$ cat config.mk
export PLATFORM = ihp-sg13g2
export DESIGN_NAME = dmem_arbiter_flat
export DESIGN_NICKNAME = d
export VERILOG_FILES = /design/src/rtl/dmem_arbiter_if.sv /design/src/rtl/dmem_arbiter.sv /design/src/flat_wrapper.sv
export SDC_FILE = /design/constraint.sdc
export NUM_CORES = 1
export LEC_CHECK = 0
export BUFFER_PORTS_ARGS = -buffer_cell sg13g2_buf_1
export CAP_MARGIN = 0
export CORE_MARGIN = 20
export CORE_UTILIZATION = 30
export DETAILED_ROUTE_END_ITERATION = 6
export PLACE_DENSITY = 0.62
export SLEW_MARGIN = 10
export SYNTH_ARGS = -nofsm -noshare
export SYNTH_HDL_FRONTEND = slang
export SYNTH_SLANG_ARGS = --single-unit
$ cat constraint.sdc
create_clock -name clk -period 1.5 [get_ports clk]
set_input_delay 0.15 -clock clk [delete_from_list [all_inputs] [get_ports clk]]
set_output_delay 0.15 -clock clk [all_outputs]
set_load 0.03 [all_outputs]
$ cat src/rtl/dmem_arbiter_if.sv
// Bus bundle between the two requesters, the arbiter and the data memory.
//
// Handshake: a requester raises pN_req with pN_we/pN_addr/pN_wdata and holds
// them stable until the arbiter returns a one-cycle pN_ack. pN_err and
// pN_rdata are meaningful in the pN_ack cycle. In the cycle after the ack the
// requester either drops pN_req or presents a new request. On the memory side,
// mem_enable stays high until the access resolves. For reads, the memory
// answers with a single-cycle mem_data_out_v carrying mem_data_out.
interface dmem_arbiter_if #(
   parameter int ADDR_W = 32,
   parameter int DATA_W = 32
);
   logic              p0_req;
   logic              p0_we;
   logic [ADDR_W-1:0] p0_addr;
   logic [DATA_W-1:0] p0_wdata;
   logic              p0_ack;
   logic              p0_err;
   logic [DATA_W-1:0] p0_rdata;

   logic              p1_req;
   logic              p1_we;
   logic [ADDR_W-1:0] p1_addr;
   logic [DATA_W-1:0] p1_wdata;
   logic              p1_ack;
   logic              p1_err;
   logic [DATA_W-1:0] p1_rdata;

   logic              mem_enable;
   logic [ADDR_W-1:0] mem_addr;
   logic              mem_write_enable;
   logic [DATA_W-1:0] mem_data_in;
   logic              mem_data_out_v;
   logic [DATA_W-1:0] mem_data_out;

   // Arbiter side
   modport slave (
      input  p0_req, p0_we, p0_addr, p0_wdata,
      output p0_ack, p0_err, p0_rdata,
      input  p1_req, p1_we, p1_addr, p1_wdata,
      output p1_ack, p1_err, p1_rdata,
      output mem_enable, mem_addr, mem_write_enable, mem_data_in,
      input  mem_data_out_v, mem_data_out
   );

   // Requester / memory-model side
   modport master (
      output p0_req, p0_we, p0_addr, p0_wdata,
      input  p0_ack, p0_err, p0_rdata,
      output p1_req, p1_we, p1_addr, p1_wdata,
      input  p1_ack, p1_err, p1_rdata,
      input  mem_enable, mem_addr, mem_write_enable, mem_data_in,
      output mem_data_out_v, mem_data_out
   );
endinterface

$ cat src/rtl/dmem_arbiter.sv
// Round-robin two-port arbiter and sequencer for a single-ported data memory.
// One access in flight at a time; reads wait for mem_data_out_v with a
// bounded timeout that completes with an error flag.
module dmem_arbiter #(
   parameter int ADDR_W  = 32,
   parameter int DATA_W  = 32,
   parameter int TIMEOUT = 16
) (
   input  logic           clk,
   input  logic           rst,
   dmem_arbiter_if.slave  bus,
   output logic           busy,
   output logic [1:0]     dbg_state
);

   localparam int CNT_W = $clog2(TIMEOUT);

   typedef enum logic [1:0] {
      IDLE    = 2'd0,
      ACCESS  = 2'd1,
      WAIT_RD = 2'd2,
      DONE    = 2'd3
   } state_t;

   state_t            state_q, state_d;
   logic              last_q, last_d;      // port granted most recently
   logic              gnt_q, gnt_d;        // port owning the current access
   logic              we_q, we_d;          // current access is a write
   logic [CNT_W-1:0]  cnt_q, cnt_d;
   logic              men_q, men_d;
   logic              mwe_q, mwe_d;
   logic [ADDR_W-1:0] maddr_q, maddr_d;
   logic [DATA_W-1:0] mdin_q, mdin_d;
   logic [1:0]        ack_q, ack_d;
   logic [1:0]        err_q, err_d;
   logic [DATA_W-1:0] rdata_q [2];
   logic [DATA_W-1:0] rdata_d [2];
   logic              sel;

   // Next-state and next-output computation for the access sequencer.
   always_comb begin
      state_d    = state_q;
      last_d     = last_q;
      gnt_d      = gnt_q;
      we_d       = we_q;
      cnt_d      = cnt_q;
      men_d      = men_q;
      mwe_d      = mwe_q;
      maddr_d    = maddr_q;
      mdin_d     = mdin_q;
      ack_d      = ack_q;
      err_d      = err_q;
      rdata_d[0] = rdata_q[0];
      rdata_d[1] = rdata_q[1];
      // On a tie the port that did not win last time goes next.
      sel        = (bus.p0_req && bus.p1_req) ? ~last_q : bus.p1_req;

      case (state_q)
         IDLE: begin
            if (bus.p0_req || bus.p1_req) begin
               gnt_d   = sel;
               last_d  = sel;
               we_d    = sel ? bus.p1_we    : bus.p0_we;
               maddr_d = sel ? bus.p1_addr  : bus.p0_addr;
               mdin_d  = sel ? bus.p1_wdata : bus.p0_wdata;
               men_d   = 1'b1;
               mwe_d   = sel ? bus.p1_we    : bus.p0_we;
               state_d = ACCESS;
            end
         end
         ACCESS: begin
            if (we_q) begin
               men_d        = 1'b0;
               mwe_d        = 1'b0;
               ack_d[gnt_q] = 1'b1;
               err_d[gnt_q] = 1'b0;
               state_d      = DONE;
            end else if (bus.mem_data_out_v) begin
               // Zero-wait memory: data already present in the enable cycle.
               rdata_d[gnt_q] = bus.mem_data_out;
               men_d          = 1'b0;
               ack_d[gnt_q]   = 1'b1;
               err_d[gnt_q]   = 1'b0;
               state_d        = DONE;
            end else begin
               cnt_d   = '0;
               state_d = WAIT_RD;
            end
         end
         WAIT_RD: begin
            cnt_d = cnt_q + CNT_W'(1);
            if (bus.mem_data_out_v) begin
               // Valid beats the timeout when both land together.
               rdata_d[gnt_q] = bus.mem_data_out;
               men_d          = 1'b0;
               ack_d[gnt_q]   = 1'b1;
               err_d[gnt_q]   = 1'b0;
               state_d        = DONE;
            end else if (cnt_q == CNT_W'(TIMEOUT - 1)) begin
               rdata_d[gnt_q] = '0;
               men_d          = 1'b0;
               ack_d[gnt_q]   = 1'b1;
               err_d[gnt_q]   = 1'b1;
               state_d        = DONE;
            end
         end
         DONE: begin
            ack_d[gnt_q] = 1'b0;
            err_d[gnt_q] = 1'b0;
            state_d      = IDLE;
         end
         default: state_d = IDLE;
      endcase
   end

   // Register all state and outputs; synchronous reset abandons any access.
   always_ff @(posedge clk) begin
      if (rst) begin
         state_q    <= IDLE;
         last_q     <= 1'b1;
         gnt_q      <= 1'b0;
         we_q       <= 1'b0;
         cnt_q      <= '0;
         men_q      <= 1'b0;
         mwe_q      <= 1'b0;
         maddr_q    <= '0;
         mdin_q     <= '0;
         ack_q      <= '0;
         err_q      <= '0;
         rdata_q[0] <= '0;
         rdata_q[1] <= '0;
      end else begin
         state_q    <= state_d;
         last_q     <= last_d;
         gnt_q      <= gnt_d;
         we_q       <= we_d;
         cnt_q      <= cnt_d;
         men_q      <= men_d;
         mwe_q      <= mwe_d;
         maddr_q    <= maddr_d;
         mdin_q     <= mdin_d;
         ack_q      <= ack_d;
         err_q      <= err_d;
         rdata_q[0] <= rdata_d[0];
         rdata_q[1] <= rdata_d[1];
      end
   end

   assign bus.p0_ack           = ack_q[0];
   assign bus.p0_err           = err_q[0];
   assign bus.p0_rdata         = rdata_q[0];
   assign bus.p1_ack           = ack_q[1];
   assign bus.p1_err           = err_q[1];
   assign bus.p1_rdata         = rdata_q[1];
   assign bus.mem_enable       = men_q;
   assign bus.mem_write_enable = mwe_q;
   assign bus.mem_addr         = maddr_q;
   assign bus.mem_data_in      = mdin_q;
   assign busy                 = (state_q != IDLE);
   assign dbg_state            = state_q;

endmodule

$ cat src/flat_wrapper.sv
// flat-port wrapper written by rule: the top's interface ports become plain ports
module dmem_arbiter_flat 
#(
   parameter int ADDR_W  = 32,
   parameter int DATA_W  = 32,
   parameter int TIMEOUT = 16
)
  (clk, rst, busy, dbg_state, bus_p0_req, bus_p0_we, bus_p0_addr, bus_p0_wdata, bus_p0_ack, bus_p0_err, bus_p0_rdata, bus_p1_req, bus_p1_we, bus_p1_addr, bus_p1_wdata, bus_p1_ack, bus_p1_err, bus_p1_rdata, bus_mem_enable, bus_mem_addr, bus_mem_write_enable, bus_mem_data_in, bus_mem_data_out_v, bus_mem_data_out);
  dmem_arbiter_if #(.ADDR_W(ADDR_W), .DATA_W(DATA_W)) bus_i ();
  input  logic clk;
  input  logic rst;
  output logic busy;
  output logic [1:0] dbg_state;
  input wire logic [$bits(bus_i.p0_req)-1:0] bus_p0_req;
  input wire logic [$bits(bus_i.p0_we)-1:0] bus_p0_we;
  input wire logic [$bits(bus_i.p0_addr)-1:0] bus_p0_addr;
  input wire logic [$bits(bus_i.p0_wdata)-1:0] bus_p0_wdata;
  output wire logic [$bits(bus_i.p0_ack)-1:0] bus_p0_ack;
  output wire logic [$bits(bus_i.p0_err)-1:0] bus_p0_err;
  output wire logic [$bits(bus_i.p0_rdata)-1:0] bus_p0_rdata;
  input wire logic [$bits(bus_i.p1_req)-1:0] bus_p1_req;
  input wire logic [$bits(bus_i.p1_we)-1:0] bus_p1_we;
  input wire logic [$bits(bus_i.p1_addr)-1:0] bus_p1_addr;
  input wire logic [$bits(bus_i.p1_wdata)-1:0] bus_p1_wdata;
  output wire logic [$bits(bus_i.p1_ack)-1:0] bus_p1_ack;
  output wire logic [$bits(bus_i.p1_err)-1:0] bus_p1_err;
  output wire logic [$bits(bus_i.p1_rdata)-1:0] bus_p1_rdata;
  output wire logic [$bits(bus_i.mem_enable)-1:0] bus_mem_enable;
  output wire logic [$bits(bus_i.mem_addr)-1:0] bus_mem_addr;
  output wire logic [$bits(bus_i.mem_write_enable)-1:0] bus_mem_write_enable;
  output wire logic [$bits(bus_i.mem_data_in)-1:0] bus_mem_data_in;
  input wire logic [$bits(bus_i.mem_data_out_v)-1:0] bus_mem_data_out_v;
  input wire logic [$bits(bus_i.mem_data_out)-1:0] bus_mem_data_out;
  assign bus_i.p0_req = bus_p0_req;
  assign bus_i.p0_we = bus_p0_we;
  assign bus_i.p0_addr = bus_p0_addr;
  assign bus_i.p0_wdata = bus_p0_wdata;
  assign bus_p0_ack = bus_i.p0_ack;
  assign bus_p0_err = bus_i.p0_err;
  assign bus_p0_rdata = bus_i.p0_rdata;
  assign bus_i.p1_req = bus_p1_req;
  assign bus_i.p1_we = bus_p1_we;
  assign bus_i.p1_addr = bus_p1_addr;
  assign bus_i.p1_wdata = bus_p1_wdata;
  assign bus_p1_ack = bus_i.p1_ack;
  assign bus_p1_err = bus_i.p1_err;
  assign bus_p1_rdata = bus_i.p1_rdata;
  assign bus_mem_enable = bus_i.mem_enable;
  assign bus_mem_addr = bus_i.mem_addr;
  assign bus_mem_write_enable = bus_i.mem_write_enable;
  assign bus_mem_data_in = bus_i.mem_data_in;
  assign bus_i.mem_data_out_v = bus_mem_data_out_v;
  assign bus_i.mem_data_out = bus_mem_data_out;
  dmem_arbiter #(.ADDR_W(ADDR_W), .DATA_W(DATA_W), .TIMEOUT(TIMEOUT)) u_core (.clk(clk), .rst(rst), .bus(bus_i), .busy(busy), .dbg_state(dbg_state));
endmodule
Word level (Yosys, flattened, before mapping)
Memories as Yosys holds them, arrays and structs flattened. Index checks and enable logic that the tools add are counted. Widths: inputs -> output; s select.

Bitwise gates (word level): 11. Magnitude comparators: 4. Muxes and demuxes: 47. Equal/unequal tests: 10. Reductions and logical operators: 16. $add $sub $neg: 1.

Operators with widths (count): $mux 64 (4); $mux 32 (5); $pmux 64 s2 (1); $and 64x64->64 (1); $bwmux 64 (1); $not 64->64 (1); $demux 32 s1 (1); $mux 2 (12); $mux 1 (14); $pmux 2 s3 (2); $reduce_and 3->1 (3); $mux 4 (2); $pmux 2 s4 (1); $pmux 4 s2 (1); $ne 3x2->1 const B (2); $reduce_bool 2->1 (3); $reduce_bool 3->1 (2); $add 4x1->4 const B (1); $and 2x2->2 (2); $eq 2x2->1 const B (2); $eq 4x4->1 const B (1); $ne 2x1->1 const B (2); $ne 2x2->1 const B (2); $or 2x2->2 (2); 17 further kinds (21).

Output and inout bits: 137. Register bits: 79. Memory bits (writable): 64. Input port bits: 167. Memories kept: 1.

Memory list: u_core.rdata_q (depth 2, width 32, rd ports 2, clocked after memory_dff 0, write ports 2, line dmem_arbiter.sv:36) `logic [DATA_W-1:0] rdata_q [2];`.

Longest topological paths before layout
Gate-level depths: netlist of the first run.

Word-level depth: 11. Depth in mapped cells: 8.

Least setup slack after synthesis of the first run
No wires, ideal clock.

Path kind: register to register. From: reg u_core.state_q[1] (netlist: u_core.dbg_state[1]). To: reg u_core.maddr_q[0] (netlist: u_core.bus.mem_addr[0]). Data required time: 1.378 ns. Clock period less this slack: 1.139 ns. Library setup time: 0.122 ns. Data arrival time: 1.016 ns. Setup slack: 0.361 ns. Stages on the path, launching flop included: 9. Cells stage by stage: dfrbpq_1 buf_16 nor2_2 inv_2 nor2_2 buf_8 buf_16 o21ai_1 a21oi_2.

Word-level cells in the longest chain between the ends: 2.

RTL lines: start: declaration (line dmem_arbiter.sv:25) `state_t state_q, state_d;`; start signal: assignment (line dmem_arbiter.sv:133) `state_q <= state_d;`; $logic_not 2->1 (line dmem_arbiter.sv:58) `case (state_q)`; $reduce_and 2->1 (no source line); end signal: assignment (line dmem_arbiter.sv:140) `maddr_q <= maddr_d;`; end: declaration (line dmem_arbiter.sv:32) `logic [ADDR_W-1:0] maddr_q, maddr_d;`.

No other way between the ends. A chain may end at the register's enable or synchronous reset.

==> results of run 1 <==
## final cells by class
| cell class | count | area (sq um) |
|---|---|---|
| sequential | 143 | 7010 |
| inverter | 72 | 396 |
| tie | 143 | 1040 |
| timing repair buffer | 503 | 4590 |
| clock buffer | 49 | 1500 |
| fill | 2650 | 24600 |
| clock inverter | 15 | 81.6 |
| multi-input combinational | 456 | 4880 |
## path summary, 6_finish.rpt
check / end / depth (start not counted) / slack, ns
max: u_core.rdata_q[0][28] / 6 / 0.18
min: u_core.bus.mem_addr[2] / 3 / 0.02
max reg2reg: u_core.rdata_q[0][28] / 6 / 0.18
min reg2reg: u_core.rdata_q[0][22] / 2 / 0.30
## tightest hold or removal path, delay by kind of cell
kind,cells,cell delay [ns]
AO/OA/AOI/OAI,2,0.15
buffers and inverters,1,0.06
## power groups by stage
stage / combinational, mW / sequential [mW] / clock [mW]
after floorplan: 1.09 / 6.13 / 0
after global placement: 1.83 / 5.82 / 0
after detailed placement: 1.83 / 5.84 / 0
after CTS: 1.92 / 5.79 / 4.68
after global routing: 2.14 / 5.82 / 4.88
final: 1.95 / 5.79 / 4.60
## through the flow
stage | worst slack, ns | total power, mW | util, %
floorplan | 0.361 | 7.21 | -
global placement | 0.222 | 7.65 | 37.9
detailed placement | 0.200 | 7.67 | 37.9
CTS | 0.166 | 12.4 | 43.3
global route | 0.0442 | 12.8 | 44.2
finish | 0.177 | 12.3 | 44.2
## flip-flops by register name, summed over array words and instances, names as in the netlist
name                         count
u_core.rdata_q                  64
u_core.bus.mem_addr             32
u_core.bus.mem_enable            1
u_core.gnt_q                     1
u_core.bus.mem_write_enable      1
u_core.last_q                    1
u_core.ack_q                     2
u_core.cnt_q                     4
u_core.we_q                      1
u_core.err_q                     2
u_core.bus.mem_data_in          32
u_core.dbg_state                 2
## layout by cell type, fill, tap and decap left out
cell type and count:
inv_1 85, buf_2 9, or2_1 1, a22oi_1 2
tiehi 143, buf_1 403, nand4_1 65, or4_1 2
a21o_1 1, inv_2 2, nand2b_1 4, nor2b_2 1
buf_8 47, a21oi_2 57, dlygate4sd3_1 74, nor2_2 3
a221oi_1 5, nand2_1 5, o21ai_1 133, a21oi_1 84
dfrbpq_1 143, nand3b_1 2, nand2_2 1, nor2_1 5
and2_1 4, and4_1 1, nor2b_1 3, xnor2_1 1
nor3_1 5, mux2_1 2, buf_16 16, buf_4 3
and3_1 66, nand3_1 3
## layer usage
metal	wire length (microns)	share of wire [%]	global-route usage (%)	vias up
Metal4	909	2.5	0.0879	0
Metal5	0	0	0	-
Metal2	17000	46	15.8	3309
Metal3	18900	51	13.9	135
Metal1	-	-	-	3892
## cell families after synthesis
family          synth area share, %
compound gates                 21.4
xor+xnor                      0.107
buf+inv                        12.4
flops                          51.6
mux                           0.267
other cells                  0.0534
simple gates                   14.2
==> impl_metrics.yaml, run 1 <==
clock_network:
  cts.clk_slew.worst_paths_ns: 0.03
  h-tree-depth: 5
  cts_buffer_depth: 3
  numCtsBuffers: 49
  cts_tree: "built"
  cts_resized: 0
  insertion_delay_ns: 0.38
  cts_hold_buf: 50
  cts.sinks: 143
  postCtsSetupBuffers: 0
  cts_root_buffer: "buf_8"
pwr:
  p_int_mw: 9.55
  seqPwrFrac_pct: 46.9
  combPwrFrac_pct: 15.8
  power_switching_mw: 2.79
  p_leak_nw: 1670
  ir_worst_vdd_v: 0.00823
  sw_frac_of_total_pct: 22.6
  p_per_area_nw_per_um2: 633
  clockPowerShare_pct: 37.3
hold_path:
  hp-start: "bus_p0_addr[2]"
  hold_class: "in -> reg"
route:
  drc: 0
  vias: 7336
  via_per_inst: 5.31
  dr.pass1.iters: 5
  ant_nets: 0
  routed_wl_microns: 36800
  initialDrtViolationCount: 266
  wl_per_cell_microns: 26.7
floorplanning:
  core_area_sq_um: 44100
  num_rows: 55
  initial_utilization_pct: 30.8
  dieArea_sq_um: 63900
  taps: 0
  die_w_microns: 253
  pin_count: 304
  die_y_microns: 253
worst_setup_path:
  worstPathArrival_ns: 1.56
  crit_buf_inv: 2
  cp-start-kind: "flip-flop"
  path_class: "reg -> reg"
  crit_chain: "nor2b_2, a21o_1, buf_4, buf_1, nand4_1, o21ai_1"
  required_ns: 1.73
  cpPeakStageDelay_ns: 0.24
  r2r_start: "u_core.dbg_state[1]"
  crit_fanout: 8
  crit_family: "simple AND/OR/NAND/NOR gates"
  cp_slowest_cell: "dfrbpq_1"
  cp-end-kind: "flip-flop"
  startpoint: "u_core.dbg_state[1]"
finish:
  drive_gt1_share_pct: 10.1
  antennaDiodeCount: 0
  nets: 1535
  finish.instance_area_sq_um: 19500
  area_growth_syn_to_layout_pct: 43.5
  final_cell_count_no_fill: 1381
sta:
  fmax_ghz: 0.756
  fin_crit_sh_pct: 88.2
  slew_headroom_pct: 90.7
  hold_viol: 0
  fanout_violations: 1
  rsz0062_at_grt: "no"
  holdWs_ns: 0.0245
  post-route-min-period_ns: 1.32
  fin_skew_ns: 0.0172
  setup_violations: 0
  worst_slew_pin_slew_ns: 0.234
  setup-tns-final_ns: 0
  slew_violations: 0
place:
  dp.cells: 1243
  io_buffers: 303
  dp_hpwl_microns: 29400
  postPlaceCellArea_sq_um: 16700
  gp_congestion: 0.639
yosys:
  synth_top_cell_area_share_pct: 51.6
  synth_flop_cell: "dfrbpq_1"
  ys_warn_count: 1
  synth_cell_types: 32
  ys_ff_latch: 143
  synth_area_leaders: "dfrbpq_1 52%, o21ai_1 8.9%, and3_1 6.2%"
  syn_area_sq_um: 13600
  syn-instance-count: 750
  synth_common_cells: "143 x dfrbpq_1, 133 x o21ai_1, 84 x a21oi_1"
  ys_seq_area_share_pct: 51.6
  yosys.area.top_type: "dfrbpq_1"
  synth_most_common_cell: "dfrbpq_1"
  avgSynthCellArea_sq_um: 18.1
run:
  drv_cap: 0
global_route:
  antenna_found_initial: 0
  grt_pass1_wl_microns: 54400
  grt_pass1_vias: 7787
  grt_use_total_pct: 7.41
  grt_overflow: 0
  grt_start_max_net_pins: 17
outcome:
  status: "finished, violations left"
  violations: "fanout limit"
No activity file was read; power rests on OpenSTA's default activity.
==> inputs of run 2 (changes only) <==
--- a/config.mk
+++ b/config.mk
@@ -5,12 +5,13 @@
 export SDC_FILE = /design/constraint.sdc
 export NUM_CORES = 1
 export LEC_CHECK = 0
+export ABC_AREA = 1
 export BUFFER_PORTS_ARGS = -buffer_cell sg13g2_buf_1
 export CAP_MARGIN = 0
 export CORE_MARGIN = 20
 export CORE_UTILIZATION = 30
 export DETAILED_ROUTE_END_ITERATION = 6
-export PLACE_DENSITY = 0.62
+export PLACE_DENSITY = 0.64
 export SLEW_MARGIN = 10
 export SYNTH_ARGS = -nofsm -noshare
 export SYNTH_HDL_FRONTEND = slang
==> run 2 against run 1 <==
Compared with the run above: the flow still finishes with violations (fanout limit); global-route usage rose by 1.5 points; maximum frequency fell by 9.0%; first-iteration DRC count rose by 82%; critical path depth rose by 2; highest routed layer is now Metal5; clock power barely moved; design area rose by 1.4%; via count rose by 5.7%.
==> impl_metrics.yaml, run 2 <==
hold_path:
  hold_class: "in -> reg"
finish:
  top_register: "u_core.rdata_q"
  drive_gt1_share_pct: 5.66
  most-common-layout-cells: "393 x buf_1, 202 x a21oi_1, 153 x dlygate4sd3_1, 147 x nand2_1, 143 x tiehi"
  largest_register_ffs: 64
  nets: 1604
  area_growth_syn_to_layout_pct: 62.6
  antennaDiodeCount: 0
  final_common_cell: "buf_1"
global_route:
  grt_pass1_vias: 8132
  grt_start_max_net_pins: 17
  grt_use_total_pct: 8.90
  antenna_found_initial: 0
  grt_pass1_wl_microns: 59100
  grt_overflow: 0
route:
  wl_metal3_microns: 17700
  drc: 0
  wl_metal4_microns: 2430
  initialDrtViolationCount: 483
  vias: 7754
  drt-metal2-wl_microns: 19300
  dr.pass1.iters: 5
  via_per_inst: 5.35
  ant_nets: 0
  wl_per_cell_microns: 27.2
  routed_wl_microns: 39500
clock_network:
  cts.sinks: 143
  h-tree-depth: 5
  cts_root_buffer: "buf_8"
  insertion_delay_ns: 0.37
  cts.clk_slew.worst_paths_ns: 0.03
  cts_buffer_depth: 3
  numCtsBuffers: 49
  cts_tree: "built"
sta:
  worst_slew_pin_slew_ns: 0.210
  rsz0062_at_grt: "no"
  fin_skew_ns: 0.0124
  slew_headroom_pct: 91.6
  fmax_ghz: 0.688
  fin_ws_ns: 0.0473
  post-route-min-period_ns: 1.45
  holdWs_ns: 0.00653
  setup_violations: 0
  fin_crit_sh_pct: 96.8
  hold_viol: 0
  setup-tns-final_ns: 0
  fanout_violations: 1
  slew_violations: 0
floorplanning:
  die_w_microns: 241
  core_area_sq_um: 39400
  num_rows: 52
  pin_count: 304
  die_y_microns: 241
  taps: 0
  initial_utilization_pct: 30.8
  dieArea_sq_um: 58200
yosys:
  syn_area_sq_um: 12100
  avgSynthCellArea_sq_um: 16.3
  synthMuxAreaShare_pct: 0
  ys_seq_area_share_pct: 57.7
  synth_cell_types: 20
  synthXorXnorAreaFrac_pct: 0
  synth_top_cell_area_share_pct: 57.7
  synth_common_cells: "202 x a21oi_1, 147 x nand2_1, 143 x dfrbpq_1"
  synth_compound_area_share_pct: 20.3
  synth_simple_gate_area_share_pct: 16.8
  synth_flop_cell: "dfrbpq_1"
  ys_ff_latch: 143
  ys_warn_count: 1
  syn-instance-count: 745
  synth_comb_area_leader: "compound AO/OA/AOI/OAI gates"
  synth_most_common_cell: "a21oi_1"
  yosys.area.top_type: "dfrbpq_1"
  synth_area_leaders: "dfrbpq_1 58%, a21oi_1 15%, nand2_1 8.8%"
outcome:
  status: "finished, violations left"
  violations: "fanout limit"
worst_setup_path:
  path_class: "reg -> reg"
  cp-end-kind: "flip-flop"
  crit_fanout: 8
  required_ns: 1.75
  worstPathArrival_ns: 1.71
  cp-start-kind: "flip-flop"
place:
  gp_congestion: 0.626
  io_buffers: 303
  dp_hpwl_microns: 27900
  dp_slack_ns: 0.220
pwr:
  ir_worst_vdd_v: 0.00799
  p_per_area_nw_per_um2: 660
  p_leak_nw: 1380
run:
  drv_cap: 0
-- run 2: kinds of logic (layout without fill, tap and decap cells) --
logic type      count (synthesis)  after routing
flops                         143            143
buf+inv                        77            640
compound gates                271            271
other cells                     1            143
simple gates                  253            253
-- run 2: worst max-delay path, stage by stage (launching register included) --
cell,delay (ns)
dfrbpq_1,0.18
nand2_1,0.05
nand2_1,0.06
buf_2,0.15
buf_2,0.14
buf_1,0.14
a21oi_1,0.10
a21oi_1,0.10
dlygate4sd3_1,0.40
-- run 2: cell type report --
class	count	area [sq um]
fillers	2207	19700
flip-flops and latches	143	7010
repair buffers	563	5540
multi-input cells	524	4500
clock buffers	49	1500
tie cells	143	1040
clock inverters	15	81.6
inverters	13	81.6
-- run 2: final timing paths --
| kind | startpoint | endpoint | slack [ns] | cells past startpoint |
|---|---|---|---|---|
| setup / recovery | u_core.last_q | u_core.bus.mem_addr[7] | 0.05 | 8 |
| hold / removal | bus_p0_wdata[4] | u_core.bus.mem_data_in[4] | 0.007 | 3 |
| setup reg to reg | u_core.last_q | u_core.bus.mem_addr[7] | 0.05 | 8 |
| hold reg to reg | u_core.bus.mem_enable | u_core.bus.mem_enable | 0.28 | 2 |
-- run 2: repair_timing --
item                                   4_1_cts  5_1_grt
resized for setup                            0       11
endpoints found under the hold margin      121        0
hold buffers                               153        0
setup endpoints to repair                    0       15
setup buffers                                0        1
-- run 2: per-stage QoR --
step                      power (mW)  util [%]  cell area, sq um  instances
after floorplan                 7.30         -             13200        887
after global routing            13.6      50.1             19800       1450
after detailed placement        8.07      39.7             15600       1232
after global placement          8.06      39.7             15600       1232
after CTS                       13.0      50.0             19700       1449
final                           13.0      50.1             19800       1450
-- run 2: power breakdown --
| group | switching, mW | internal [mW] | total [mW] |
|---|---|---|---|
| logic | 1.52 | 0.871 | 2.40 |
| clock network | 1.42 | 3.19 | 4.61 |
| registers | 0.191 | 5.83 | 6.02 |
| total | 3.14 | 9.89 | 13.0 |
-- run 2: routing by layer --
metal	track usage, %	vias up	share of wire (%)
Metal1	-	3933	-
Metal2	21.4	3526	49
Metal3	14.0	293	45
Metal4	1.12	2	6.2
Metal5	0	-	0.0051
==> inputs of run 3 (changes only) <==
--- a/config.mk
+++ b/config.mk
@@ -8,10 +8,12 @@
 export ABC_AREA = 1
 export BUFFER_PORTS_ARGS = -buffer_cell sg13g2_buf_1
 export CAP_MARGIN = 0
+export CORE_ASPECT_RATIO = 0.75
 export CORE_MARGIN = 20
 export CORE_UTILIZATION = 30
 export DETAILED_ROUTE_END_ITERATION = 6
 export PLACE_DENSITY = 0.64
+export RECOVER_POWER = 100
 export SLEW_MARGIN = 10
 export SYNTH_ARGS = -nofsm -noshare
 export SYNTH_HDL_FRONTEND = slang
==> run 3 against run 2 <==
Compared with the run above: clock skew is 0.0045 ns lower; final cell count is 0.34% lower; first-iteration DRC count up 6.8%; clock-buffer cell count did not move; wire length decreased by 0.10%; maximum frequency grew 2.6%; combinational power is 3% lower; the run still ends with fanout limit unresolved; sequential cell count unchanged; register-to-register slack better by 0.04 ns; critical path type unchanged; non-clock buffer count is 5 lower; utilization shrank 0.19 points.
==> impl_metrics.yaml, run 3 (synthesis gave the netlist of run 2 again) <==
worst_setup_path:
  crit_family: "buffers and inverters"
  cp-start-kind: "flip-flop"
  r2r_start: "u_core.dbg_state[1]"
  crit_fanout: 6
  rr_endpoint: "u_core.bus.mem_addr[8]"
  crit_chain: "nor2_2, inv_1, nor2_2, inv_2, buf_4, buf_1, a21oi_1, a21oi_1, dlygate4sd3_1"
  required_ns: 1.74
  worstPathArrival_ns: 1.65
  cpPeakStageDelay_ns: 0.40
  crit_buf_inv: 5
  path_class: "reg -> reg"
  startpoint: "u_core.dbg_state[1]"
  cp-end-kind: "flip-flop"
  rr_worst_depth: 9
  cp_slowest_cell: "dlygate4sd3_1"
  critical_path_depth: 9
  r2r_slack_ns: 0.08
place:
  gp_congestion: 0.532
  dp_hpwl_microns: 29600
  io_buffers: 303
  dp.cells: 1230
  postPlaceCellArea_sq_um: 15600
clock_network:
  h-tree-depth: 5
  numCtsBuffers: 49
  cts_tree: "built"
  cts.clk_slew.worst_paths_ns: 0.03
  insertion_delay_ns: 0.36
  postCtsSetupBuffers: 0
  cts.sinks: 143
  cts_buffer_depth: 3
  cts_root_buffer: "buf_8"
finish:
  area_growth_syn_to_layout_pct: 62.0
  largest_register_ffs: 64
  most-common-layout-cells: "394 x buf_1, 202 x a21oi_1, 151 x dlygate4sd3_1, 149 x nand2_1, 143 x tiehi"
  final_cell_count_no_fill: 1445
  antennaDiodeCount: 0
  top_register: "u_core.rdata_q"
  drive_gt1_share_pct: 5.12
  postLayoutCoreUtil_pct: 49.9
  final_common_cell: "buf_1"
  finish.instance_area_sq_um: 19700
  nets: 1599
sta:
  worst_slew_pin_slew_ns: 0.232
  fin_skew_ns: 0.00792
  fanout_violations: 1
  fmax_ghz: 0.707
  fin_crit_sh_pct: 94.3
  setup_violations: 0
  post-route-min-period_ns: 1.42
  hold_viol: 0
  slew_headroom_pct: 90.7
  setup-tns-final_ns: 0
  slew_violations: 0
  rsz0062_at_grt: "no"
route:
  via_per_inst: 5.36
  ant_nets: 0
  drc: 0
  routed_wl_microns: 39400
  dr.pass1.iters: 5
  wl_metal4_microns: 2080
  vias: 7743
  drt-metal2-wl_microns: 21600
  wl_metal3_microns: 15800
  initialDrtViolationCount: 516
  wl_per_cell_microns: 27.3
global_route:
  antenna_found_initial: 0
  grt_overflow: 0
  grt_pass1_wl_microns: 59000
  grt_use_total_pct: 8.87
  grt_start_max_net_pins: 17
  grt_pass1_vias: 8006
hold_path:
  hold_class: "in -> reg"
  min_path_cells: 3
  hp-start: "bus_p0_addr[14]"
  hold_end: "u_core.bus.mem_addr[14]"
floorplanning:
  die_w_microns: 272
  initial_utilization_pct: 30.8
  core_area_sq_um: 39400
  die_y_microns: 214
  taps: 0
  dieArea_sq_um: 58400
  pin_count: 304
  num_rows: 45
pwr:
  p_leak_nw: 1370
  p_per_area_nw_per_um2: 660
  ir_worst_vdd_v: 0.0160
outcome:
  status: "finished, violations left"
  violations: "fanout limit"
run:
  drv_cap: 0
[run 3: per-stage QoR]
step           power (mW)  hold WS (ns)  setup slack, ns
3_3_place_gp         8.06         0.279            0.237
4_1_cts              13.1      0.000725           0.0116
5_1_grt              13.5       0.00689           0.0100
6_report             13.0        0.0184           0.0848
3_5_place_dp         8.07         0.281            0.175
2_1_floorplan        7.30         0.260            0.352
[run 3: repair_timing]
item	4_1_cts	5_1_grt
endpoints found under the hold margin	124	0
hold buffers	151	0
endpoints found under the setup margin	0	8
gates resized for setup	0	8
[run 3: layer usage]
layer	vias up	share of wire, %	GRT usage, %
Metal1	3926	-	-
Metal2	3565	55	23.7
Metal3	247	40	12.8
Metal4	5	5.3	0.239
Metal5	-	0.020	0
[run 3: worst max path at each step]
stage                                         end  slack (ns)
after floorplan            u_core.bus.mem_addr[0]        0.35
after detailed placement     u_core.rdata_q[0][9]        0.18
after global placement    u_core.bus.mem_addr[18]        0.24
after global routing       u_core.bus.mem_addr[8]        0.01
after CTS                  u_core.bus.mem_addr[8]        0.01
final                      u_core.bus.mem_addr[8]        0.08
[run 3: where the power goes]
group	internal, mW	switching [mW]
combinational	0.834	1.50
sequential	5.83	0.178
clock	3.19	1.47
[run 3: final cells by class]
type	instances	area [sq um]
fillers	2292	19800
flip-flops and latches	143	7010
repair buffers	558	5480
multi-input cells	524	4500
clock buffers	49	1500
tie cells	143	1040
clock inverters	15	81.6
inverters	13	76.2
[run 3: worst reg2reg max path, delay by kind of cell, from the launching register on]
kind / cells / stage delay [ns]
flops: 1 / 0.23
buf+inv: 5 / 0.74
compound gates: 2 / 0.16
simple gates: 2 / 0.15
